This run uses the ASAP7 PDK with modified .lib files. The gates' delay, capacitance and power values were changed, so the results differ from those of the original ASAP7. The other PDK files (.lef, .gds, wire RC) are unchanged.

--- config.mk ---
export PLATFORM = asap7
export DESIGN_NAME = instr_decode
export DESIGN_NICKNAME = d
export VERILOG_FILES = /design/src/rtl/instr_pkg.sv /design/src/rtl/operand_select.sv /design/src/rtl/instr_decode.sv
export SDC_FILE = /design/constraint.sdc
export NUM_CORES = 1
export LEC_CHECK = 0
export BUFFER_PORTS_ARGS = -buffer_cell BUFx2_ASAP7_75t_R
export CORE_ASPECT_RATIO = 1.75
export CORE_MARGIN = 1
export CORE_UTILIZATION = 59
export CORNER = WC
export DETAILED_ROUTE_END_ITERATION = 7
export PLACE_DENSITY_LB_ADDON = 0.3
export SLEW_MARGIN = 20
export SYNTH_ARGS = -nofsm -noshare
export SYNTH_HDL_FRONTEND = slang
export SYNTH_HIERARCHICAL = 1
export SYNTH_MINIMUM_KEEP_SIZE = 0
export SYNTH_SLANG_ARGS = --single-unit
export WC_NLDM_LIB_FILES = /design/modified/asap7sc7p5t_AO_RVT_SS_nldm_211120.lib /design/modified/asap7sc7p5t_INVBUF_RVT_SS_nldm_220122.lib /design/modified/asap7sc7p5t_OA_RVT_SS_nldm_211120.lib /design/modified/asap7sc7p5t_SIMPLE_RVT_SS_nldm_211120.lib /design/modified/asap7sc7p5t_SEQ_RVT_SS_nldm_220123.lib
--- constraint.sdc ---
# times in ps, capacitances in fF
create_clock -name clk -period 1160 [get_ports clk]
set_input_delay 232 -clock clk [delete_from_list [all_inputs] [get_ports clk]]
set_output_delay 232 -clock clk [all_outputs]
set_load 2 [all_outputs]
--- src/rtl/instr_pkg.sv ---
// Shared constants, FSM encoding and instruction classification for the
// RV32 LUI/ADDI/ADD/SUB decode/execute block.
package instr_pkg;

    localparam int unsigned XLEN      = 32;
    localparam int unsigned REG_IDX_W = 5;
    localparam int unsigned CNT_W     = 16;
    localparam int unsigned IMPL_MAX  = 3;

    localparam logic [6:0] OP_LUI = 7'b0110111;
    localparam logic [6:0] OP_IMM = 7'b0010011;
    localparam logic [6:0] OP_REG = 7'b0110011;
    localparam logic [2:0] F3_ADD = 3'b000;
    localparam logic [6:0] F7_ADD = 7'b0000000;
    localparam logic [6:0] F7_SUB = 7'b0100000;

    typedef enum logic [1:0] {
        ST_IDLE,
        ST_DECODE,
        ST_EXECUTE,
        ST_WRITEBACK
    } state_t;

    typedef enum logic [2:0] {
        OPC_LUI,
        OPC_ADDI,
        OPC_ADD,
        OPC_SUB,
        OPC_ILLEGAL
    } op_t;

    function automatic op_t classify(input logic [XLEN-1:0] w);
        op_t op;
        op = OPC_ILLEGAL;
        if (w[6:0] == OP_LUI) begin
            op = OPC_LUI;
        end else if (w[6:0] == OP_IMM && w[14:12] == F3_ADD) begin
            op = OPC_ADDI;
        end else if (w[6:0] == OP_REG && w[14:12] == F3_ADD) begin
            if (w[31:25] == F7_ADD) begin
                op = OPC_ADD;
            end else if (w[31:25] == F7_SUB) begin
                op = OPC_SUB;
            end
        end
        return op;
    endfunction

endpackage

--- src/rtl/operand_select.sv ---
// Maps an architectural register index onto the implemented register window;
// x0 and any unimplemented index read as zero.
module operand_select
    import instr_pkg::*;
#(
    parameter int unsigned REG_BASE = 5,
    parameter int unsigned NUM_REGS = 3
) (
    input  logic [REG_IDX_W-1:0] idx,
    input  logic [XLEN-1:0]      r0_value,
    input  logic [XLEN-1:0]      r1_value,
    input  logic [XLEN-1:0]      r2_value,
    output logic [XLEN-1:0]      value_c
);

    logic [XLEN-1:0] regs [IMPL_MAX];

    assign regs[0] = r0_value;
    assign regs[1] = r1_value;
    assign regs[2] = r2_value;

    always_comb begin
        value_c = '0;
        for (int unsigned i = 0; i < IMPL_MAX; i++) begin
            if (i < NUM_REGS && idx != '0 && 32'(idx) == REG_BASE + i) begin
                value_c = regs[i];
            end
        end
    end

endmodule

--- src/rtl/instr_decode.sv ---
// Single-issue decode/execute/writeback sequencer for LUI, ADDI, ADD and SUB,
// driving the write port of an external register block.
module instr_decode
    import instr_pkg::*;
#(
    parameter int unsigned REG_BASE = 5,
    parameter int unsigned NUM_REGS = 3
) (
    input  logic                 clk,
    input  logic                 rst,
    input  logic [XLEN-1:0]      instr_in,
    input  logic                 instr_valid,
    output logic                 instr_ready,
    input  logic [XLEN-1:0]      r0_value,
    input  logic [XLEN-1:0]      r1_value,
    input  logic [XLEN-1:0]      r2_value,
    output logic [REG_IDX_W-1:0] rd,
    output logic [XLEN-1:0]      rd_value,
    output logic                 we,
    output logic                 illegal,
    output logic [CNT_W-1:0]     retired_count
);

    state_t          state;
    state_t          state_next;
    logic            accept;
    logic            load_wb;
    logic [XLEN-1:0] instr_q;
    logic [XLEN-1:0] rs1_c;
    logic [XLEN-1:0] rs2_c;
    logic [XLEN-1:0] imm_c;
    logic [XLEN-1:0] result_c;

    operand_select #(.REG_BASE(REG_BASE), .NUM_REGS(NUM_REGS)) u_rs1 (
        .idx      (instr_q[19:15]),
        .r0_value (r0_value),
        .r1_value (r1_value),
        .r2_value (r2_value),
        .value_c  (rs1_c)
    );

    operand_select #(.REG_BASE(REG_BASE), .NUM_REGS(NUM_REGS)) u_rs2 (
        .idx      (instr_q[24:20]),
        .r0_value (r0_value),
        .r1_value (r1_value),
        .r2_value (r2_value),
        .value_c  (rs2_c)
    );

    always_ff @(posedge clk or posedge rst) begin
        if (rst) begin
            state <= ST_IDLE;
        end else begin
            state <= state_next;
        end
    end

    // Illegal words leave DECODE straight back to IDLE.
    always_comb begin
        state_next = state;
        accept     = 1'b0;
        load_wb    = 1'b0;
        case (state)
            ST_IDLE: begin
                if (instr_valid) begin
                    accept     = 1'b1;
                    state_next = ST_DECODE;
                end
            end
            ST_DECODE:    state_next = illegal ? ST_IDLE : ST_EXECUTE;
            ST_EXECUTE: begin
                load_wb    = 1'b1;
                state_next = ST_WRITEBACK;
            end
            ST_WRITEBACK: state_next = ST_IDLE;
            default:      state_next = ST_IDLE;
        endcase
    end

    // Operands are sampled during EXECUTE, after the predecessor's write landed.
    always_comb begin
        imm_c    = {{20{instr_q[31]}}, instr_q[31:20]};
        result_c = '0;
        case (classify(instr_q))
            OPC_LUI:  result_c = {instr_q[31:12], 12'b0};
            OPC_ADDI: result_c = rs1_c + imm_c;
            OPC_ADD:  result_c = rs1_c + rs2_c;
            OPC_SUB:  result_c = rs1_c - rs2_c;
            default:  result_c = '0;
        endcase
    end

    always_ff @(posedge clk or posedge rst) begin
        if (rst) begin
            instr_q       <= '0;
            instr_ready   <= 1'b1;
            illegal       <= 1'b0;
            we            <= 1'b0;
            rd            <= '0;
            rd_value      <= '0;
            retired_count <= '0;
        end else begin
            instr_ready <= (state_next == ST_IDLE);
            illegal     <= accept && (classify(instr_in) == OPC_ILLEGAL);
            we          <= load_wb && (instr_q[11:7] != '0);
            if (accept) begin
                instr_q <= instr_in;
            end
            if (load_wb) begin
                rd            <= instr_q[11:7];
                rd_value      <= result_c;
                retired_count <= CNT_W'(retired_count + 1'b1);
            end
        end
    end

endmodule
--- asap7_excerpts/config.mk ---
# From asap7/config.mk (excerpt)
# A value set with ?= is a default, which the design's own settings replace.
export DONT_USE_CELLS          = *x1p*_ASAP7* *xp*_ASAP7*
export DONT_USE_CELLS          += SDF* ICG*
export PLACE_DENSITY ?= 0.60
export MIN_ROUTING_LAYER       ?= M2
export MIN_CLK_ROUTING_LAYER   ?= M4
export MAX_ROUTING_LAYER       ?= M7
--- asap7_excerpts/tech.lef ---
# From asap7/lef/asap7_tech_1x_201209.lef (excerpt)
LAYER M1
  TYPE ROUTING ;
  DIRECTION VERTICAL ;
  PITCH 0.036 ;
  WIDTH 0.018 ;
END M1
LAYER M2
  TYPE ROUTING ;
  DIRECTION HORIZONTAL ;
  WIDTH 0.018 ;
  PITCH 0.045 0.036 ;
END M2
LAYER M3
  TYPE ROUTING ;
  DIRECTION VERTICAL ;
  PITCH 0.036 ;
  WIDTH 0.018 ;
END M3
LAYER M4
  TYPE ROUTING ;
  DIRECTION HORIZONTAL ;
  PITCH 0.048 ;
  WIDTH 0.024 ;
END M4
LAYER M5
  TYPE ROUTING ;
  DIRECTION VERTICAL ;
  PITCH 0.048 ;
  WIDTH 0.024 ;
END M5
LAYER M6
  TYPE ROUTING ;
  DIRECTION HORIZONTAL ;
  PITCH 0.064 ;
  WIDTH 0.032 ;
END M6
LAYER M7
  TYPE ROUTING ;
  DIRECTION VERTICAL ;
  PITCH 0.064 ;
  WIDTH 0.032 ;
  TYPE ROUTING ;
  DIRECTION VERTICAL ;
END M7
# From asap7/lef/asap7sc7p5t_28_R_1x_220121a.lef (excerpt)
SITE asap7sc7p5t
  CLASS CORE ;
  SIZE 0.054 BY 0.270 ;
END asap7sc7p5t
--- asap7_excerpts/setRC.tcl ---
# From asap7/setRC.tcl (excerpt)
# kohm/um and fF/um, for estimates until the routed wires are extracted.
set_layer_rc -layer M2 -resistance 4.62311E-02 -capacitance 1.84542E-01
set_layer_rc -layer M3 -resistance 3.63251E-02 -capacitance 1.53955E-01
set_layer_rc -layer M4 -resistance 2.03083E-02 -capacitance 1.89434E-01
set_layer_rc -layer M5 -resistance 1.93005E-02 -capacitance 1.71593E-01
set_layer_rc -layer M6 -resistance 1.18619E-02 -capacitance 1.76146E-01
set_layer_rc -layer M7 -resistance 1.25311E-02 -capacitance 1.47030E-01
set_wire_rc -signal -resistance 3.23151E-02 -capacitance 1.73323E-01
set_wire_rc -clock -resistance 5.13971E-02 -capacitance 1.44549E-01
--- asap7_excerpts/modified/cells.lib ---
/* modified .lib: these are not the original PDK's values */
/* Excerpt of the modified library that the flow read. It holds, for a selection of cell families,
   the type with the most total area after synthesis of the first run. Some cells of the worst setup
   path after synthesis of the first run are included. Delay tables are given for some arcs of that
   path, cut to the rows and columns near its slews and loads. Where several tables fit an arc's
   edges, the slowest sets its delay; tables that set no delay on this path are left out. Further
   tables are examples, with their first few index points only. Units and nominal conditions, the
   same in each file, are given once. Everything else is left out. */
/* /design/modified/asap7sc7p5t_AO_RVT_SS_nldm_211120.lib (modified) */
library (asap7sc7p5t_AO_RVT_SS_nldm_211120) {
  delay_model : table_lookup;
  capacitive_load_unit (1,ff);
  leakage_power_unit : "1pW";
  time_unit : "1ps";
  voltage_unit : "1V";
  nom_voltage : 0.63;
  lu_table_template (delay_template_7x7_x1) {
    variable_1 : input_net_transition;
    variable_2 : total_output_net_capacitance;
  }
  power_lut_template (power_template_7x7_x1) {
    variable_1 : input_transition_time;
    variable_2 : total_output_net_capacitance;
  }
  cell (AO221x1_ASAP7_75t_R) {
    area : 0.1458;
    leakage_power () {
      value : 2903.46;
    }
    pin (Y) {
      direction : output;
      function : "(A1 * A2) + (B1 * B2) + (C)";
      timing () {
        related_pin : "B1";
        timing_sense : positive_unate;
        timing_type : combinational;
        when : "(A1 * !A2 * B2 * !C)";
        cell_rise (delay_template_7x7_x1) {
          index_1 ("5, 10, 20");
          index_2 ("0.72, 1.44");
          values ( \
            "33.8316, 39.7773", \
            "35.2911, 41.2304", \
            "38.4026, 44.326" \
          );
        }
      }
      internal_power () {
        related_pin : "C";
        when : "(!A1 * !A2 * !B1 * !B2)";
        rise_power (power_template_7x7_x1) {
          index_1 ("5, 10, 20");
          index_2 ("0.72, 1.44");
          values ( \
            "0.0506485, 0.052396", \
            "0.0498442, 0.0516352", \
            "0.0479845, 0.0494888" \
          );
        }
      }
    }
    pin (A1) {
      direction : input;
      capacitance : 0.402183;
    }
    pin (A2) {
      direction : input;
      capacitance : 0.372295;
    }
    pin (B1) {
      direction : input;
      capacitance : 0.444964;
    }
    pin (B2) {
      direction : input;
      capacitance : 0.414976;
    }
    pin (C) {
      direction : input;
      capacitance : 0.412063;
    }
  }
}
/* /design/modified/asap7sc7p5t_INVBUF_RVT_SS_nldm_220122.lib (modified) */
library (asap7sc7p5t_INVBUF_RVT_SS_nldm_211120) {
  lu_table_template (delay_template_7x7_x1) {
    variable_1 : input_net_transition;
    variable_2 : total_output_net_capacitance;
  }
  cell (BUFx2_ASAP7_75t_R) {
    area : 0.0729;
    pin (Y) {
      direction : output;
      function : "A";
      timing () {
        related_pin : "A";
        timing_sense : positive_unate;
        timing_type : combinational;
        cell_fall (delay_template_7x7_x1) {
          index_1 ("10, 20, 40");
          index_2 ("2.88, 5.76, 11.52, 23.04");
          values ( \
            "25.1411, 30.995, 41.7076, 62.4985", \
            "27.8292, 33.6753, 44.4068, 65.2193", \
            "33.0377, 38.8606, 49.4808, 70.2446" \
          );
        }
      }
    }
    pin (A) {
      direction : input;
      capacitance : 0.57741;
    }
  }
  cell (BUFx3_ASAP7_75t_R) {
    area : 0.08748;
    leakage_power () {
      value : 6138.6;
    }
    pin (Y) {
      direction : output;
      function : "A";
    }
    pin (A) {
      direction : input;
      capacitance : 0.669986;
    }
  }
  cell (INVx1_ASAP7_75t_R) {
    area : 0.04374;
    leakage_power () {
      value : 1400.17;
    }
    pin (Y) {
      direction : output;
      function : "!A";
      timing () {
        related_pin : "A";
        timing_sense : negative_unate;
        timing_type : combinational;
        cell_rise (delay_template_7x7_x1) {
          index_1 ("5, 10, 20");
          index_2 ("0.72, 1.44");
          values ( \
            "7.94882, 11.6986", \
            "9.3644, 13.1401", \
            "12.168, 16.023" \
          );
        }
      }
    }
    pin (A) {
      direction : input;
      capacitance : 0.509314;
    }
  }
}
/* /design/modified/asap7sc7p5t_OA_RVT_SS_nldm_211120.lib (modified) */
library (asap7sc7p5t_OA_RVT_SS_nldm_211120) {
  lu_table_template (delay_template_7x7_x1) {
    variable_1 : input_net_transition;
    variable_2 : total_output_net_capacitance;
  }
  cell (OA21x2_ASAP7_75t_R) {
    area : 0.10206;
    leakage_power () {
      value : 3019.77;
    }
    pin (Y) {
      direction : output;
      function : "(A1 * B) + (A2 * B)";
    }
    pin (A1) {
      direction : input;
      capacitance : 0.446314;
    }
    pin (A2) {
      direction : input;
      capacitance : 0.472344;
    }
    pin (B) {
      direction : input;
      capacitance : 0.462499;
    }
  }
  cell (OA33x2_ASAP7_75t_R) {
    area : 0.1458;
    pin (Y) {
      direction : output;
      function : "(A1 * B1) + (A1 * B2) + (A1 * B3) + (A2 * B1) + (A2 * B2) + (A2 * B3) + (A3 * B1) + (A3 * B2) + (A3 * B3)";
      timing () {
        related_pin : "B3";
        timing_sense : positive_unate;
        timing_type : combinational;
        when : "(A1 * !A2 * !A3 * !B1 * !B2)";
        cell_fall (delay_template_7x7_x1) {
          index_1 ("10, 20");
          index_2 ("1.44, 2.88");
          values ( \
            "47.713, 53.64", \
            "49.3979, 55.3181" \
          );
        }
      }
    }
    pin (A1) {
      direction : input;
      capacitance : 0.413659;
    }
    pin (A2) {
      direction : input;
      capacitance : 0.389136;
    }
    pin (A3) {
      direction : input;
      capacitance : 0.44283;
    }
    pin (B1) {
      direction : input;
      capacitance : 0.441381;
    }
    pin (B2) {
      direction : input;
      capacitance : 0.424218;
    }
    pin (B3) {
      direction : input;
      capacitance : 0.472653;
    }
  }
}
/* /design/modified/asap7sc7p5t_SIMPLE_RVT_SS_nldm_211120.lib (modified) */
library (asap7sc7p5t_SIMPLE_RVT_SS_nldm_211120) {
  lu_table_template (delay_template_7x7_x1) {
    variable_1 : input_net_transition;
    variable_2 : total_output_net_capacitance;
  }
  power_lut_template (power_template_7x7_x1) {
    variable_1 : input_transition_time;
    variable_2 : total_output_net_capacitance;
  }
  cell (AND5x1_ASAP7_75t_R) {
    area : 0.11664;
    leakage_power () {
      value : 2312.53;
    }
    pin (Y) {
      direction : output;
      function : "(A * B * C * D * E)";
      timing () {
        related_pin : "D";
        timing_sense : positive_unate;
        timing_type : combinational;
        cell_fall (delay_template_7x7_x1) {
          index_1 ("5, 10");
          index_2 ("5.76, 11.52, 23.04");
          values ( \
            "63.9721, 95.2381, 157.293", \
            "65.8317, 97.0905, 159.15" \
          );
        }
      }
      internal_power () {
        related_pin : "E";
        rise_power (power_template_7x7_x1) {
          index_1 ("5, 10");
          index_2 ("5.76, 11.52");
          values ( \
            "0.0701371, 0.0711567", \
            "0.0695571, 0.0705756" \
          );
        }
      }
    }
    pin (A) {
      direction : input;
      capacitance : 0.567608;
    }
    pin (B) {
      direction : input;
      capacitance : 0.511041;
    }
    pin (C) {
      direction : input;
      capacitance : 0.509479;
    }
    pin (D) {
      direction : input;
      capacitance : 0.509139;
    }
    pin (E) {
      direction : input;
      capacitance : 0.554003;
    }
  }
  cell (MAJx2_ASAP7_75t_R) {
    area : 0.13122;
    leakage_power () {
      value : 4358.85;
    }
    pin (Y) {
      direction : output;
      function : "(A * B) + (A * C) + (B * C)";
      timing () {
        related_pin : "A";
        timing_sense : positive_unate;
        timing_type : combinational;
        cell_rise (delay_template_7x7_x1) {
          index_1 ("5, 10");
          index_2 ("1.44, 2.88");
          values ( \
            "19.6602, 23.3117", \
            "20.6059, 24.2473" \
          );
        }
      }
    }
    pin (A) {
      direction : input;
      capacitance : 0.444704;
    }
    pin (B) {
      direction : input;
      capacitance : 0.836984;
    }
    pin (C) {
      direction : input;
      capacitance : 0.706097;
    }
  }
  cell (NAND2x1_ASAP7_75t_R) {
    area : 0.08748;
    leakage_power () {
      value : 1978.61;
    }
    pin (Y) {
      direction : output;
      function : "(!A) + (!B)";
      timing () {
        related_pin : "A";
        timing_sense : negative_unate;
        timing_type : combinational;
        cell_rise (delay_template_7x7_x1) {
          index_1 ("5, 10");
          index_2 ("0.72, 1.44, 2.88");
          values ( \
            "9.35964, 12.3275, 18.138", \
            "10.3877, 13.381, 19.2157" \
          );
        }
      }
    }
    pin (A) {
      direction : input;
      capacitance : 1.08213;
    }
    pin (B) {
      direction : input;
      capacitance : 1.0816;
    }
  }
  cell (NOR2x1_ASAP7_75t_R) {
    area : 0.08748;
    leakage_power () {
      value : 2434.55;
    }
    pin (Y) {
      direction : output;
      function : "(!A * !B)";
      timing () {
        related_pin : "A";
        timing_sense : negative_unate;
        timing_type : combinational;
        cell_rise (delay_template_7x7_x1) {
          index_1 ("5, 10");
          index_2 ("0.72, 1.44");
          values ( \
            "8.08793, 10.785", \
            "9.03454, 11.7516" \
          );
        }
      }
    }
    pin (A) {
      direction : input;
      capacitance : 0.808576;
    }
    pin (B) {
      direction : input;
      capacitance : 0.821862;
    }
  }
  cell (OR3x1_ASAP7_75t_R) {
    area : 0.08748;
    leakage_power () {
      value : 2992.33;
    }
    pin (Y) {
      direction : output;
      function : "(A) + (B) + (C)";
    }
    pin (A) {
      direction : input;
      capacitance : 0.648031;
    }
    pin (B) {
      direction : input;
      capacitance : 0.602866;
    }
    pin (C) {
      direction : input;
      capacitance : 0.60348;
    }
  }
  cell (OR4x1_ASAP7_75t_R) {
    area : 0.10206;
    pin (Y) {
      direction : output;
      function : "(A) + (B) + (C) + (D)";
      timing () {
        related_pin : "A";
        timing_sense : positive_unate;
        timing_type : combinational;
        cell_fall (delay_template_7x7_x1) {
          index_1 ("10, 20, 40, 80");
          index_2 ("1.44, 2.88");
          values ( \
            "33.6192, 39.5771", \
            "34.6175, 40.5802", \
            "37.4844, 43.4354", \
            "43.4896, 49.5356" \
          );
        }
      }
    }
    pin (A) {
      direction : input;
      capacitance : 0.653706;
    }
    pin (B) {
      direction : input;
      capacitance : 0.601658;
    }
    pin (C) {
      direction : input;
      capacitance : 0.596907;
    }
    pin (D) {
      direction : input;
      capacitance : 0.619436;
    }
  }
  cell (TIEHIx1_ASAP7_75t_R) {
    area : 0.04374;
    leakage_power () {
      value : 2.34732;
    }
    pin (H) {
      direction : output;
      function : "1";
    }
  }
  cell (XOR2x2_ASAP7_75t_R) {
    area : 0.16038;
    leakage_power () {
      value : 5858.92;
    }
    pin (Y) {
      direction : output;
      function : "(A * !B) + (!A * B)";
      timing () {
        related_pin : "B";
        timing_sense : negative_unate;
        timing_type : combinational;
        when : "A";
        cell_rise (delay_template_7x7_x1) {
          index_1 ("10, 20, 40");
          index_2 ("2.88, 5.76, 11.52");
          values ( \
            "35.1161, 41.6107, 53.6163", \
            "37.3431, 43.8319, 55.8436", \
            "41.5169, 48.0166, 60.0235" \
          );
        }
      }
    }
    pin (A) {
      direction : input;
      capacitance : 0.787947;
    }
    pin (B) {
      direction : input;
      capacitance : 0.838075;
    }
  }
}
/* /design/modified/asap7sc7p5t_SEQ_RVT_SS_nldm_220123.lib (modified) */
library (asap7sc7p5t_SEQ_RVT_SS_nldm_220123) {
  lu_table_template (delay_template_7x7) {
    variable_1 : input_net_transition;
    variable_2 : total_output_net_capacitance;
  }
  power_lut_template (passive_power_template_7x1) {
    variable_1 : input_transition_time;
  }
  cell (DFFASRHQNx1_ASAP7_75t_R) {
    area : 0.37908;
    leakage_power () {
      value : 8849.7;
    }
    pin (QN) {
      direction : output;
      function : "IQN";
      timing () {
        related_pin : "CLK";
        timing_sense : non_unate;
        timing_type : rising_edge;
        cell_rise (delay_template_7x7) {
          index_1 ("5, 10, 20");
          index_2 ("0.72, 1.44");
          values ( \
            "57.3124, 63.4918", \
            "58.7124, 64.9029", \
            "61.5383, 67.7348" \
          );
        }
      }
    }
    pin (CLK) {
      direction : input;
      capacitance : 0.4904;
      internal_power () {
        when : "(!D * !RESETN * !SETN * !QN)";
        rise_power (passive_power_template_7x1) {
          index_1 ("5, 10, 20");
          values ( \
            "0.148588, 0.147487, 0.145744" \
          );
        }
      }
    }
    pin (D) {
      direction : input;
      capacitance : 0.596426;
    }
    pin (RESETN) {
      direction : input;
      capacitance : 0.795548;
    }
    pin (SETN) {
      direction : input;
      capacitance : 1.15984;
    }
    ff (IQN,IQNN) {
      clear : "!SETN";
      clocked_on : "CLK";
      next_state : "!D";
      preset : "!RESETN";
    }
  }
}
The following results are with the modified .lib, not the original.
# --- After elaboration in Yosys (flattened, before gate mapping) ---
# Cells that the tools add are included.
totals:
  elab_cells: 78
  reg_bits: 90
  in_bits: 131
op_classes:
  n_addsub: 4
  n_eq_ne: 21
  reduce_logical: 22
  mux: 23
op_table:
  columns: ["cell", "n"]
  rows:
  - ["2-to-1 mux 32 bit", 6]
  - ["one-hot mux 32 bit (4 select lines)", 1]
  - ["adder 32 bit", 2]
  - ["== test 7 x 6 -> 1 bit, second input constant", 6]
  - ["subtractor 32 bit", 1]
  - ["== test 5 x 3 -> 1 bit, second input constant", 6]
  - ["2-to-1 mux 3 bit", 10]
  - ["adder 16 x 1 -> 16 bit, second input constant", 1]
  - ["nonzero test 5 bit", 3]
  - ["== test 7 x 5 -> 1 bit, second input constant", 2]
  - ["zero test 7 bit", 2]
  - ["logical AND 1 bit", 12]
  - ["zero test 3 bit", 3]
  - ["one-hot mux 2 bit (4 select lines)", 1]
  - ["== test 3 x 2 -> 1 bit, second input constant", 2]
  - ["== test 2 bit, second input constant", 2]
  - ["zero test 2 bit", 2]
  - ["2-to-1 mux 2 bit", 2]
  - ["== test 3 x 1 -> 1 bit, second input constant", 1]
  - ["== test 3 bit, second input constant", 1]
  - ["2-to-1 mux 1 bit", 3]
  - ["== test 2 x 1 -> 1 bit, second input constant", 1]

# --- Depth between registers and ports, before layout ---
# Gate-level depths: netlist of the first run.
logic_depth:
  ltp_word: 8
  depth_mapped: 23
  ltp_nobuf: 19

# --- By module ---
# Netlist of the first run, hierarchy kept.
by_module_without_submodules:
  columns: ["module", "n_inst", "cells_per_inst", "seq_area_each_um2", "area_per_inst_um2"]
  rows:
  - ["instr_decode", 1, 929, 34.117, 121.437]
  - ["operand_select", 2, 121, 0.000, 13.239]

# --- Worst setup path after synthesis of the first run ---
# Ideal clock, no wire load.
synth_path:
  path_type: "input-to-reg"
  start: "in r0_value[0]"
  end: "reg rd_value[31]"
  path_buffers: 2
  setup_slack_ps: 228.7
  path_stages: 17
  arrival_time_ps: 905.4
  path_cell_list: "AND5x1 -> AO221x1 -> BUFx2 -> OR4x1 -> OR4x1 -> BUFx2 -> OA31x2 -> OA33x2 -> AND2x2 -> XOR2x2 -> AND4x1 -> AND3x1 -> AO221x1 -> AO221x1 -> AO221x1 -> XNOR2x1 -> AO21x2"
synth_via:
  elab_chain_cells: 5
synth_rtl:
  columns: ["item", "line_no", "source"]
  rows:
  - ["start, declared", "instr_decode.sv:14", "input logic [XLEN-1:0] r0_value,"]
  - ["2-to-1 mux 32 bit (*) (3 in series)", "operand_select.sv:25", "if (i < NUM_REGS && idx != '0 && 32'(idx) == REG_BASE + i) begin"]
  - ["via rs2_c[0]", "instr_decode.sv:30", "logic [XLEN-1:0] rs2_c;"]
  - ["subtractor 32 bit or adder 32 bit (tied branches)", "instr_decode.sv:88, instr_decode.sv:87", null]
  - ["one-hot mux 32 bit (4 select lines) (*)", "instr_decode.sv:84", "case (classify(instr_q))"]
  - ["end signal, assigned", "instr_decode.sv:111", "rd_value <= result_c;"]
  - ["end, declared", "instr_decode.sv:18", "output logic [XLEN-1:0] rd_value,"]
# Mark *: on every way through the listed nets, which the timed path passes. The rest lies on a longest branch.
# A chain may end at the register's enable or synchronous reset.

# --- Worst setup path after layout of the first run ---
layout_path:
  start: "reg instr_q[20]"
  end: "reg rd_value[31]"
layout_via:
  elab_chain_cells: 7
layout_rtl:
  columns: ["item", "line_no", "source"]
  rows:
  - ["start, declared", "instr_decode.sv:28", "logic [XLEN-1:0] instr_q;"]
  - ["start signal, assigned", "instr_decode.sv:107", "instr_q <= instr_in;"]
  - ["== test 5 x 3 -> 1 bit or nonzero test 5 bit (tied branches)", "operand_select.sv:25", null]
  - ["logical AND 1 bit", "operand_select.sv:25", null]
  - ["2-to-1 mux 32 bit (2 in series)", "operand_select.sv:25", null]
  - ["2-to-1 mux 32 bit (*)", "operand_select.sv:25", null]
  - ["via rs2_c[0]", "instr_decode.sv:30", null]
  - ["subtractor 32 bit or adder 32 bit (tied branches)", "instr_decode.sv:88, instr_decode.sv:87", null]
  - ["one-hot mux 32 bit (4 select lines) (*)", "instr_decode.sv:84", null]
# Marks and branches as above.

# --- Use of the excerpt's cells after synthesis of the first run ---
synth_cells_by_type:
  columns: ["cell", "n", "area_um2"]
  rows:
  - ["DFFASRHQNx1", 90, 34.117]
  - ["AO221x1", 73, 10.643]
  - ["AND5x1", 76, 8.865]
  - ["XOR2x2", 48, 7.698]
  - ["BUFx3", 69, 6.036]
  - ["OA21x2", 59, 6.022]
  - ["OR3x1", 62, 5.424]
  - ["NAND2x1", 60, 5.249]
  - ["BUFx2", 70, 5.103]
  - ["INVx1", 111, 4.855]
  - ["MAJx2", 27, 3.543]
  - ["OR4x1", 17, 1.735]
  - ["NOR2x1", 18, 1.575]
  - ["OA33x2", 1, 0.146]
  - ["TIEHIx1", 1, 0.044]
  - ["types not in the excerpt (34)", 389, 46.860]
  - ["total", 1171, 147.914]

# --- Cell delays on the worst setup path before layout of the first run ---
# Ideal clock, no wire load.
synth_launch:
  path_type: "input-to-reg"
  port_arrival_ps: 232.0
synth_arcs:
  columns: ["cell", "pins", "edges", "in_slew_ps", "load_cap_fF", "arc_delay_ps"]
  rows:
  - ["AND5x1", "D -> Y", "fall -> fall", 0.0, 0.41, 33.1]
  - ["AO221x1", "C -> Y", "fall -> fall", 12.6, 0.58, 45.7]
  - ["BUFx2", "A -> Y", "fall -> fall", 18.0, 3.66, 28.9]
  - ["OR4x1", "B -> Y", "fall -> fall", 18.9, 5.38, 51.3]
  - ["OR4x1", "A -> Y", "fall -> fall", 39.9, 1.45, 37.5]
  - ["BUFx2", "A -> Y", "fall -> fall", 17.8, 7.93, 37.1]
  - ["OA31x2", "A2 -> Y", "fall -> fall", 34.0, 0.47, 32.7]
  - ["OA33x2", "B3 -> Y", "fall -> fall", 13.1, 1.17, 47.1]
  - ["AND2x2", "B -> Y", "fall -> fall", 21.1, 3.21, 44.1]
  - ["XOR2x2", "B -> Y", "fall -> rise", 26.9, 3.29, 39.7]
  - ["AND4x1", "B -> Y", "rise -> rise", 20.5, 1.13, 53.8]
  - ["AND3x1", "A -> Y", "rise -> rise", 31.9, 0.44, 41.8]
  - ["AO221x1", "B1 -> Y", "rise -> rise", 18.6, 1.25, 42.4]
  - ["AO221x1", "B2 -> Y", "rise -> rise", 28.8, 1.21, 43.7]
  - ["AO221x1", "B2 -> Y", "rise -> rise", 28.3, 1.28, 44.2]
  - ["XNOR2x1", "A -> Y", "rise -> rise", 29.3, 0.49, 21.4]
  - ["AO21x2", "A2 -> Y", "rise -> rise", 14.3, 0.60, 29.2]
synth_path_end:
  arrival_time_ps: 905.5
  required_ps: 1134.1
  setup_slack_ps: 228.7

The following results are with the modified .lib, not the original.
==> results of run 1 <==
==> layout make-up <==
class                           instances  share of cell area
Tap cell                              154              0.0275
Sequential cell                        90               0.209
Inverter                              111              0.0299
Tie cell                               90              0.0241
Clock buffer                           12              0.0155
Multi-Input combinational cell        824               0.595
Timing Repair Buffer                  206              0.0949
Clock inverter                          4             0.00375
==> cell usage in the layout (no fill, tap or decap), drive strengths merged, types with 12 or more instances in the layout <==
cell type    n
AND3        38
TIEHI       90
AOI211      16
XNOR2       32
NOR2        20
AND5        78
DFFASRHQN   90
INV        114
BUF        218
AOI21       14
OR2         17
XOR2        48
AO221       73
AND2        58
OAI21       34
OA21        59
AO31        12
OR3         62
NAND2       60
OR4         17
MAJ         27
AO21        66
AND4        26
==> power groups by stage <==
stage               sequential (uW)  combinational [uW]  clock (uW)
finish                         93.4                 431        57.5
global route                   94.8                 449        59.9
CTS                            92.8                 424        57.7
detailed placement             93.2                 423           0
global placement               92.6                 419           0
floorplan                      79.7                 397           0
==> sequential cells by signal, indices dropped and copies added, names as in the netlist <==
signal and flops:
instr_ready 1, rd_value 32, instr_q 32, illegal 1, we 1, retired_count 16
state 2, rd 5
==> cell usage after synthesis, types with 3 or more instances <==
library cell / n
AOI21x1: 14
NAND3x1: 4
OR4x1: 17
OAI21x1: 34
BUFx2: 70
OA221x2: 3
OA211x2: 11
OR3x1: 62
MAJx2: 27
DFFASRHQNx1: 90
AND3x1: 36
XOR2x2: 48
XNOR2x2: 31
AO211x2: 3
AOI221x1: 4
BUFx4: 4
AND4x1: 22
AO21x1: 65
NOR2x1: 18
AO31x2: 12
NOR3x1: 6
AO32x1: 4
AOI211x1: 16
AND2x2: 58
AO22x1: 11
OA21x2: 59
OR2x2: 17
BUFx3: 69
OA22x2: 4
OA31x2: 6
AO221x1: 73
AND5x1: 76
AND4x2: 4
NAND2x1: 60
INVx1: 111
AOI22x1: 4
==> how the worst min path moves through the flow <==
| stage | startpoint | endpoint | slack [ps] | cells past startpoint |
|---|---|---|---|---|
| after CTS | rd_value[2] | rd_value[2] | 63 | 1 |
| after global routing | rd_value[2] | rd_value[2] | 65 | 1 |
| after detailed placement | rd_value[2] | rd_value[2] | 63 | 1 |
| after floorplan | rd_value[2] | rd_value[2] | 58 | 1 |
| after global placement | rd_value[2] | rd_value[2] | 61 | 1 |
| final | rd_value[2] | rd_value[2] | 64 | 1 |
==> logic make-up (layout without fill, tap and decap cells) <==
logic type | count (synthesis) | count (layout)
fa+ha+maj | 29 | 29
buf+inv | 256 | 333
simple gates | 388 | 388
flops | 90 | 90
compound gates | 327 | 327
other cells | 1 | 90
xor+xnor | 80 | 80
==> metal layers <==
metal / track usage / vias up
M1: - / 4518
M2: 0.272 / 6621
M3: 0.314 / 972
M4: 0.0296 / 102
M5: 0.0319 / 0
M6: 0 / 0
M7: 0 / -
==> stage by stage <==
| stage | total power, uW | setup WS (ps) | instance area [um^2] | util | hold WS, ps |
|---|---|---|---|---|---|
| 2_1_floorplan | 476 | 229 | 152 | - | 58.0 |
| 3_3_place_gp | 511 | 128 | 159 | 0.642 | 60.7 |
| 3_5_place_dp | 516 | 116 | 159 | 0.642 | 63.0 |
| 4_1_cts | 575 | 112 | 163 | 0.655 | 62.8 |
| 5_1_grt | 604 | 75.7 | 163 | 0.657 | 64.8 |
| 6_report | 582 | 98.2 | 163 | 0.657 | 63.6 |
==> qor.yml, run 1 <==
die_w_um: 14.0
critPathCapture: "rd_value[31]"
cellPowerDensity_nw_per_um2: 3570
dr_wl_m3_mm: 2.02
critical_path_required_ps: 1207
rrSetupSlack_ps: 98
fin_cells: 1491
detail_route.vias_per_cell: 8.19
synth-simple-area-share: 0.259
crit_top_cell: "AO221x1"
cp.depth: 16
synth_area_leader_cell: "DFFASRHQNx1"
worstMarginPinSlew_ps: 212
dp_cells: 1473
multi_input_area_um2: 97.1
nNetsFinal: 1465
drv_cap: 0
postCtsSetupBuffers: 0
route.detailed.drc: 0
maxSlewHeadroom: 0.339
drt_iter0_drc: 331
netlist_instances: 1171
critical-path-top-delay-family: "simple AND/OR/NAND/NOR gates"
synth_warnings: 34
setup_violations: 0
end_kind: "flip-flop"
io_pins: 187
syn_area_per_cell_um2: 0.126
ir_worst_vdd_v: 0.00111
crit_path_cell_trace: "INVx1, AND4x2, AO221x1, OR4x1, OR4x1, OA31x2, OA221x2, OR3x1, AND4x1, AND5x1, AO211x2, AO221x1, AO221x1, AO221x1, XNOR2x1, AO21x2"
grt_pass1_wl_mm: 5.61
n_antenna_cell: 0
core_area_um2: 248
switching_share: 0.537
status: "finished clean"
cts_hold_buf: 0
finalHoldViolCount: 0
yosysTopAreaCellShare: 0.231
overflow: 0
max_stage_delay_ps: 154
cp_num_buf_inv: 1
ys_types: 49
initial_core_util: 0.596
grt_max_degree: 68
dr.pass1.iters: 5
m2_length_mm: 1.13
critical-path-slowest-cell: "AND4x2"
gp_congestion: 0.586
synth_compound_area_frac: 0.284
area_growth_syn_to_layout_pct: 10.3
root_buffer: "BUFx4"
seq_area_um2: 34.1
startpoint: "instr_q[20]"
grt.total_usage: 0.135
drv_slew: 0
crit_type: "flip-flop to flip-flop"
p_seq_frac: 0.161
layout-drive-gt1-share: 0.385
wl_m4_um: 397
cts_tree: "done"
async_reset_ff_frac: 1.00
clock_path_buffers: 2
p_int_uw: 266
cts_buffers: 9
totalWireLength_mm: 3.65
io_buffers: 186
maxUsedRoutingLayer: "M5"
vias: 12200
finalCriticalPeriod_ps: 1062
dieArea_um2: 321
synth_area_um2: 148
cp-start-kind: "flip-flop"
clock_power_share: 0.099
synth_comb_area_leader: "compound AO/OA/AOI/OAI gates"
crit_fanout: 31
power.leakage_uw: 3.44
cts_sinks: 90
rows: 77
finClkSkew_ps: 6.24
timing.final.crit_share: 0.915
grt_pass1_vias: 11000
reg2regPathDepth: 16
cts_resized: 0
synth_ff_type: "DFFASRHQNx1"
r2r-end: "rd_value[31]"
clkTransAtPathRegs_ps: 18
synth.top_cells.by_area: "DFFASRHQNx1 (23%), AO221x1 (7.2%), AND5x1 (6.0%), XOR2x2 (5.2%), BUFx3 (4.1%)"
synth_xor_area_frac: 0.0868
die_y_um: 22.9
rsz0062_at_grt: "no"
ys_seq_elements: 90
max_freq_ghz: 0.942
yosys.area_share.adder: 0.0267
hold_class: "flip-flop to flip-flop"
clk_latency_ps: 74
p_switching_uw: 312
arrival_ps: 1108
final_antenna_net_count: 0
power_frac_comb: 0.741
filler_cell_count: 1365
seq_area_frac_synth: 0.231
avgRoutedWirePerCell_um: 2.45
dp_hpwl_mm: 2.96
tns_ps: 0
htree_levels: 3
reg2reg_from: "instr_q[20]"
(Power assumes the default switching activity.)
==> run 2: changes to the inputs <==
==> constraint.sdc (replaced) <==
# times in ps, capacitances in fF
create_clock -name clk -period 1190 [get_ports clk]
set_input_delay 238 -clock clk [delete_from_list [all_inputs] [get_ports clk]]
set_output_delay 238 -clock clk [all_outputs]
set_load 2 [all_outputs]
The following results are with the modified .lib, not the original.
==> run 2 against run 1 <==
  * Sequential share of layout area increased by 0.19 points
  * Cell area decreased by 0.91%
  * Hold slack got worse by 0.12 ps
  * Wire length increased by 0.52%
  * Sequential power decreased by 0.5%
  * Setup slack improved by 24 ps
  * Maximum frequency decreased by 0.54%
  * Via count decreased by 0.88%
  * Clock skew decreased by 1.4 ps
  * Sequential cell count unchanged
  * Core utilization decreased by 0.60 points
  * Combinational power decreased by 3%
  * Critical path type unchanged
  * Highest routed layer unchanged
==> qor.yml, run 2 (synthesis results as in run 1) <==
status: "finished clean"
p_switching_uw: 301  # -3.6%
cts_buffers: 9  # unchanged
setup_violations: 0  # unchanged
filler_cell_count: 1414  # +3.6%
nNetsFinal: 1459  # -0.41%
layout-drive-gt1-share: 0.382  # -0.00352
clk_latency_ps: 72  # -2 ps
hold_class: "flip-flop to flip-flop"
finClkSkew_ps: 4.84  # -1.39 ps
max_freq_ghz: 0.937  # -0.54%
grt.total_usage: 0.136  # +0.00158
drv_slew: 0  # unchanged
switching_share: 0.541  # +0.00372
detail_route.vias_per_cell: 8.15  # -0.48%
cp-start-kind: "flip-flop"
gp_congestion: 0.574  # -2.1%
io_pins: 187  # unchanged
cts_hold_buf: 0  # unchanged
final_cell_mix: "BUFx2 (197), INVx1 (111), DFFASRHQNx1 (90), TIEHIx1 (90), AND5x1 (76)"
grt_max_degree: 54  # -21%
totalPowerFinal_uw: 557  # -4.2%
rsz0062_at_grt: "no"
place_area_um2: 159  # -0.28%
p_int_uw: 252  # -5.1%
initial_core_util: 0.596  # unchanged
ir_worst_vdd_v: 0.00109  # -1.6%
clock_path_buffers: 2  # unchanged
dr_wl_m3_mm: 2.07  # +2.6%
vias: 12100  # -0.88%
rows: 77  # unchanged
end_kind: "flip-flop"
cts_tree: "done"
avgRoutedWirePerCell_um: 2.47  # +0.93%
hold_ws_ps: 63.5  # -0.115 ps
cts_resized: 0  # unchanged
root_buffer: "BUFx4"
grt_pass1_wl_mm: 5.65  # +0.84%
die_w_um: 14.0  # unchanged
dieArea_um2: 321  # unchanged
fin_area_um2: 162  # -0.91%
m2_length_mm: 1.12  # -0.71%
finalCriticalPeriod_ps: 1068  # +5.81 ps
dp_hpwl_mm: 3.01  # +1.5%
critical_path_required_ps: 1235  # +29 ps
cellPowerDensity_nw_per_um2: 3450  # -3.4%
layout_commonest_cell: "BUFx2"
postCtsSetupBuffers: 0  # unchanged
htree_levels: 3  # unchanged
maxSlewHeadroom: 0.235  # -0.103
clkTransAtPathRegs_ps: 18  # about the same
wl_m4_um: 389  # -2.0%
route.detailed.drc: 0  # unchanged
crit_type: "flip-flop to flip-flop"
tns_ps: 0  # unchanged
die_y_um: 22.9  # unchanged
drt_iter0_drc: 255  # -23%
n_antenna_cell: 0  # unchanged
worstMarginPinSlew_ps: 245  # +33.1 ps
crit_fanout: 31  # unchanged
arrival_ps: 1113  # +5 ps
utilization: 0.651  # -0.00599
area_growth_syn_to_layout_pct: 9.27
clock_power_share: 0.087  # -0.012
reg_top3: "instr_q: 32 flops, rd_value: 32 flops, retired_count: 16 flops"
overflow: 0  # unchanged
io_buffers: 186  # unchanged
cts_sinks: 90  # unchanged
timing.final.crit_share: 0.897  # -0.0182
core_area_um2: 248  # unchanged
final_antenna_net_count: 0  # unchanged
grt_pass1_vias: 11000  # -0.15%
power.leakage_uw: 3.38  # -2.0%
totalWireLength_mm: 3.67  # +0.52%
finalHoldViolCount: 0  # unchanged
p_seq_frac: 0.167  # +0.006
dr.pass1.iters: 6  # +1
drv_cap: 0  # unchanged
power_frac_comb: 0.746  # +0.005
run 2: cell type report:
type | count | area (um^2) | area share
clock inverters | 6 | 0.423 | 0.00262
clock buffers | 10 | 2.00 | 0.0124
multi-input cells | 824 | 97.1 | 0.601
well taps | 154 | 4.49 | 0.0278
tie cells | 90 | 3.94 | 0.0244
inverters | 111 | 4.88 | 0.0302
repair buffers | 200 | 14.7 | 0.0910
flip-flops and latches | 90 | 34.1 | 0.211
run 2: metrics by stage:
step | instances | setup slack (ps)
floorplan | 1260 | 253
global placement | 1467 | 153
detailed placement | 1467 | 142
CTS | 1483 | 137
global route | 1485 | 97.2
finish | 1485 | 122
run 2: critical path, stage by stage, from the launching register on:
cell and delay [ps]:
DFFASRHQNx1 109, INVx1 89, AND4x2 157, AO221x1 98, OR4x1 44, OR4x1 56
OA31x2 49, OA221x2 30, OR3x1 20, AND4x1 67, AND5x1 76, AO211x2 49
AO221x1 46, AO221x1 46, AO221x1 45, XNOR2x1 22, AO21x2 30
run 2: routing by layer:
layer  part of all wire  track usage
M4                 0.11       0.0324
M5                0.026       0.0287
M3                 0.56        0.324
M7                    0            0
M2                 0.30        0.268
M6                    0            0
run 2: power by group through the flow:
stage          clock network (uW)  logic (uW)  registers, uW
6_report                     48.3         416           92.9
5_1_grt                      51.1         433           94.2
4_1_cts                      48.6         410           92.1
3_5_place_dp                    0         409           92.6
3_3_place_gp                    0         404           91.9
2_1_floorplan                   0         387           77.7
run 2: path summary, 6_finish.rpt:
kind,start,to,slack [ps],cells past startpoint
max,instr_q[20],rd_value[31],122,16
min reg2reg,rd_value[2],rd_value[2],64,1
max in group asynchronous,rst,instr_ready,776,3
min,rd_value[2],rd_value[2],64,1
min in group asynchronous,rst,retired_count[14],203,2
max reg2reg,instr_q[20],rd_value[31],122,16
==> run 3: changes to the inputs <==
--- a/config.mk
+++ b/config.mk
@@ -7,11 +7,12 @@
 export LEC_CHECK = 0
 export BUFFER_PORTS_ARGS = -buffer_cell BUFx2_ASAP7_75t_R
 export CORE_ASPECT_RATIO = 1.75
-export CORE_MARGIN = 1
 export CORE_UTILIZATION = 59
 export CORNER = WC
+export CTS_CLUSTER_SIZE = 10
 export DETAILED_ROUTE_END_ITERATION = 7
 export PLACE_DENSITY_LB_ADDON = 0.3
+export RECOVER_POWER = 25
 export SLEW_MARGIN = 20
 export SYNTH_ARGS = -nofsm -noshare
 export SYNTH_HDL_FRONTEND = slang
The following results are with the modified .lib, not the original.
==> run 3 against run 2 <==
  * Hold slack did not move
  * Critical endpoint unchanged
  * Combinational power barely moved
  * First-iteration DRC count unchanged
  * Cell area about the same
  * The flow now finishes with violations (slew limit)
==> qor.yml, run 3 (synthesis results as in run 1) <==
worstMarginPinSlew_ps: 445  # +201 ps
rsz0062_at_grt: "no"
nNetsFinal: 1459  # unchanged
initial_core_util: 0.596  # unchanged
avgRoutedWirePerCell_um: 2.47  # unchanged
setup_violations: 0  # unchanged
postCtsSetupBuffers: 0  # unchanged
cts_hold_buf: 0  # unchanged
timing.final.crit_share: 0.897  # unchanged
overflow: 0  # unchanged
clk_latency_ps: 72  # about the same
dr_wl_m3_mm: 2.07  # unchanged
io_buffers: 186  # unchanged
cp-start-kind: "flip-flop"
finalCriticalPeriod_ps: 1068  # unchanged
grt_pass1_wl_mm: 5.65  # unchanged
cts_tree: "done"
n_antenna_cell: 0  # unchanged
grt_max_degree: 54  # unchanged
critical_path_required_ps: 1235  # about the same
end_kind: "flip-flop"
drv_cap: 0  # unchanged
crit_type: "flip-flop to flip-flop"
dieArea_um2: 321  # unchanged
root_buffer: "BUFx4"
power.leakage_uw: 3.37  # about the same
die_w_um: 14.0  # unchanged
status: "finished, violations left"
grt.total_usage: 0.136  # unchanged
totalWireLength_mm: 3.67  # unchanged
wl_m4_um: 389  # unchanged
violations: "slew limit"
utilization: 0.651  # about the same
detail_route.vias_per_cell: 8.15  # unchanged
layout_commonest_cell: "BUFx2"
ir_worst_vdd_v: 0.00109  # about the same
finClkSkew_ps: 4.84  # unchanged
maxSlewHeadroom: -0.392  # -0.627
tns_ps: 0  # unchanged
cts_buffers: 9  # unchanged
grt_pass1_vias: 11000  # unchanged
final_cell_mix: "BUFx2 (198), INVx1 (112), DFFASRHQNx1 (90), TIEHIx1 (90), AND5x1 (76)"
rrSetupSlack_ps: 122  # about the same
cellPowerDensity_nw_per_um2: 3450  # about the same
rows: 77  # unchanged
die_y_um: 22.9  # unchanged
dp_hpwl_mm: 3.01  # unchanged
arrival_ps: 1113  # about the same
cts_resized: 0  # unchanged
clkTransAtPathRegs_ps: 18  # about the same
layout-drive-gt1-share: 0.381  # -0.000751
area_growth_syn_to_layout_pct: 9.24  # about the same
route.detailed.drc: 0  # unchanged
hold_class: "flip-flop to flip-flop"
crit_fanout: 31  # unchanged
drt_iter0_drc: 255  # unchanged
finalHoldViolCount: 0  # unchanged
core_area_um2: 248  # unchanged
vias: 12100  # unchanged
reg_top3: "instr_q: 32 flops, rd_value: 32 flops, retired_count: 16 flops"
hold_ws_ps: 63.5  # unchanged
htree_levels: 3  # unchanged
cts_sinks: 90  # unchanged
dr.pass1.iters: 6  # unchanged
final_antenna_net_count: 0  # unchanged
io_pins: 187  # unchanged
m2_length_mm: 1.12  # unchanged
gp_congestion: 0.574  # unchanged
drv_slew: 39  # +39
clock_path_buffers: 2  # unchanged
max_freq_ghz: 0.937  # unchanged
==> run 3: cell count changes in the layout (fill, tap and decap cells not counted) <==
| cell | change |
|---|---|
| INVx3 | -1 |
| BUFx2 | +1 |
| BUFx3 | -1 |
| INVx1 | +1 |
==> run 3: cell type report <==
class	count	area, um^2
Multi-Input combinational cell	824	97.1
Fill cell	1415	86.5
Sequential cell	90	34.1
Timing Repair Buffer	200	14.7
Inverter	111	4.86
Tap cell	154	4.49
Tie cell	90	3.94
Clock buffer	10	2.00
Clock inverter	6	0.423
==> run 3: metal layers <==
layer  share of wire  track usage
M7                 0            0
M6                 0            0
M4              0.11       0.0324
M5             0.026       0.0287
M2              0.30        0.268
M3              0.56        0.324
==> run 3: path summary, 6_finish.rpt <==
path | startpoint | to | cells past startpoint
setup / recovery | instr_q[20] | rd_value[31] | 16
hold / removal | rd_value[2] | rd_value[2] | 1
setup reg to reg | instr_q[20] | rd_value[31] | 16
hold reg to reg | rd_value[2] | rd_value[2] | 1
max in group asynchronous | rst | instr_ready | 3
min in group asynchronous | rst | retired_count[14] | 2
==> run 3: where the power goes <==
| group | switching, uW | leakage (uW) | internal, uW | total (uW) |
|---|---|---|---|---|
| Clock | 27.4 | 0.101 | 20.9 | 48.3 |
| Combinational | 243 | 2.83 | 170 | 416 |
| Sequential | 31.0 | 0.445 | 61.5 | 93.0 |
| Total | 301 | 3.37 | 252 | 557 |
==> run 3: stage by stage <==
stage	instance area, um^2	power [uW]	setup slack [ps]	cells
3_3_place_gp	159	496	153	1467
3_5_place_dp	159	501	142	1467
4_1_cts	161	551	137	1483
6_report	162	557	122	1485
5_1_grt	162	579	97.2	1485
2_1_floorplan	152	465	253	1260
==> run 3: worst max-delay path, cell delays in order (launching register included) <==
cell         delay [ps]
DFFASRHQNx1         109
INVx1                89
AND4x2              157
AO221x1              98
OR4x1                44
OR4x1                56
OA31x2               49
OA221x2              30
OR3x1                20
AND4x1               67
AND5x1               76
AO211x2              49
AO221x1              46
AO221x1              46
AO221x1              45
XNOR2x1              22
AO21x2               30
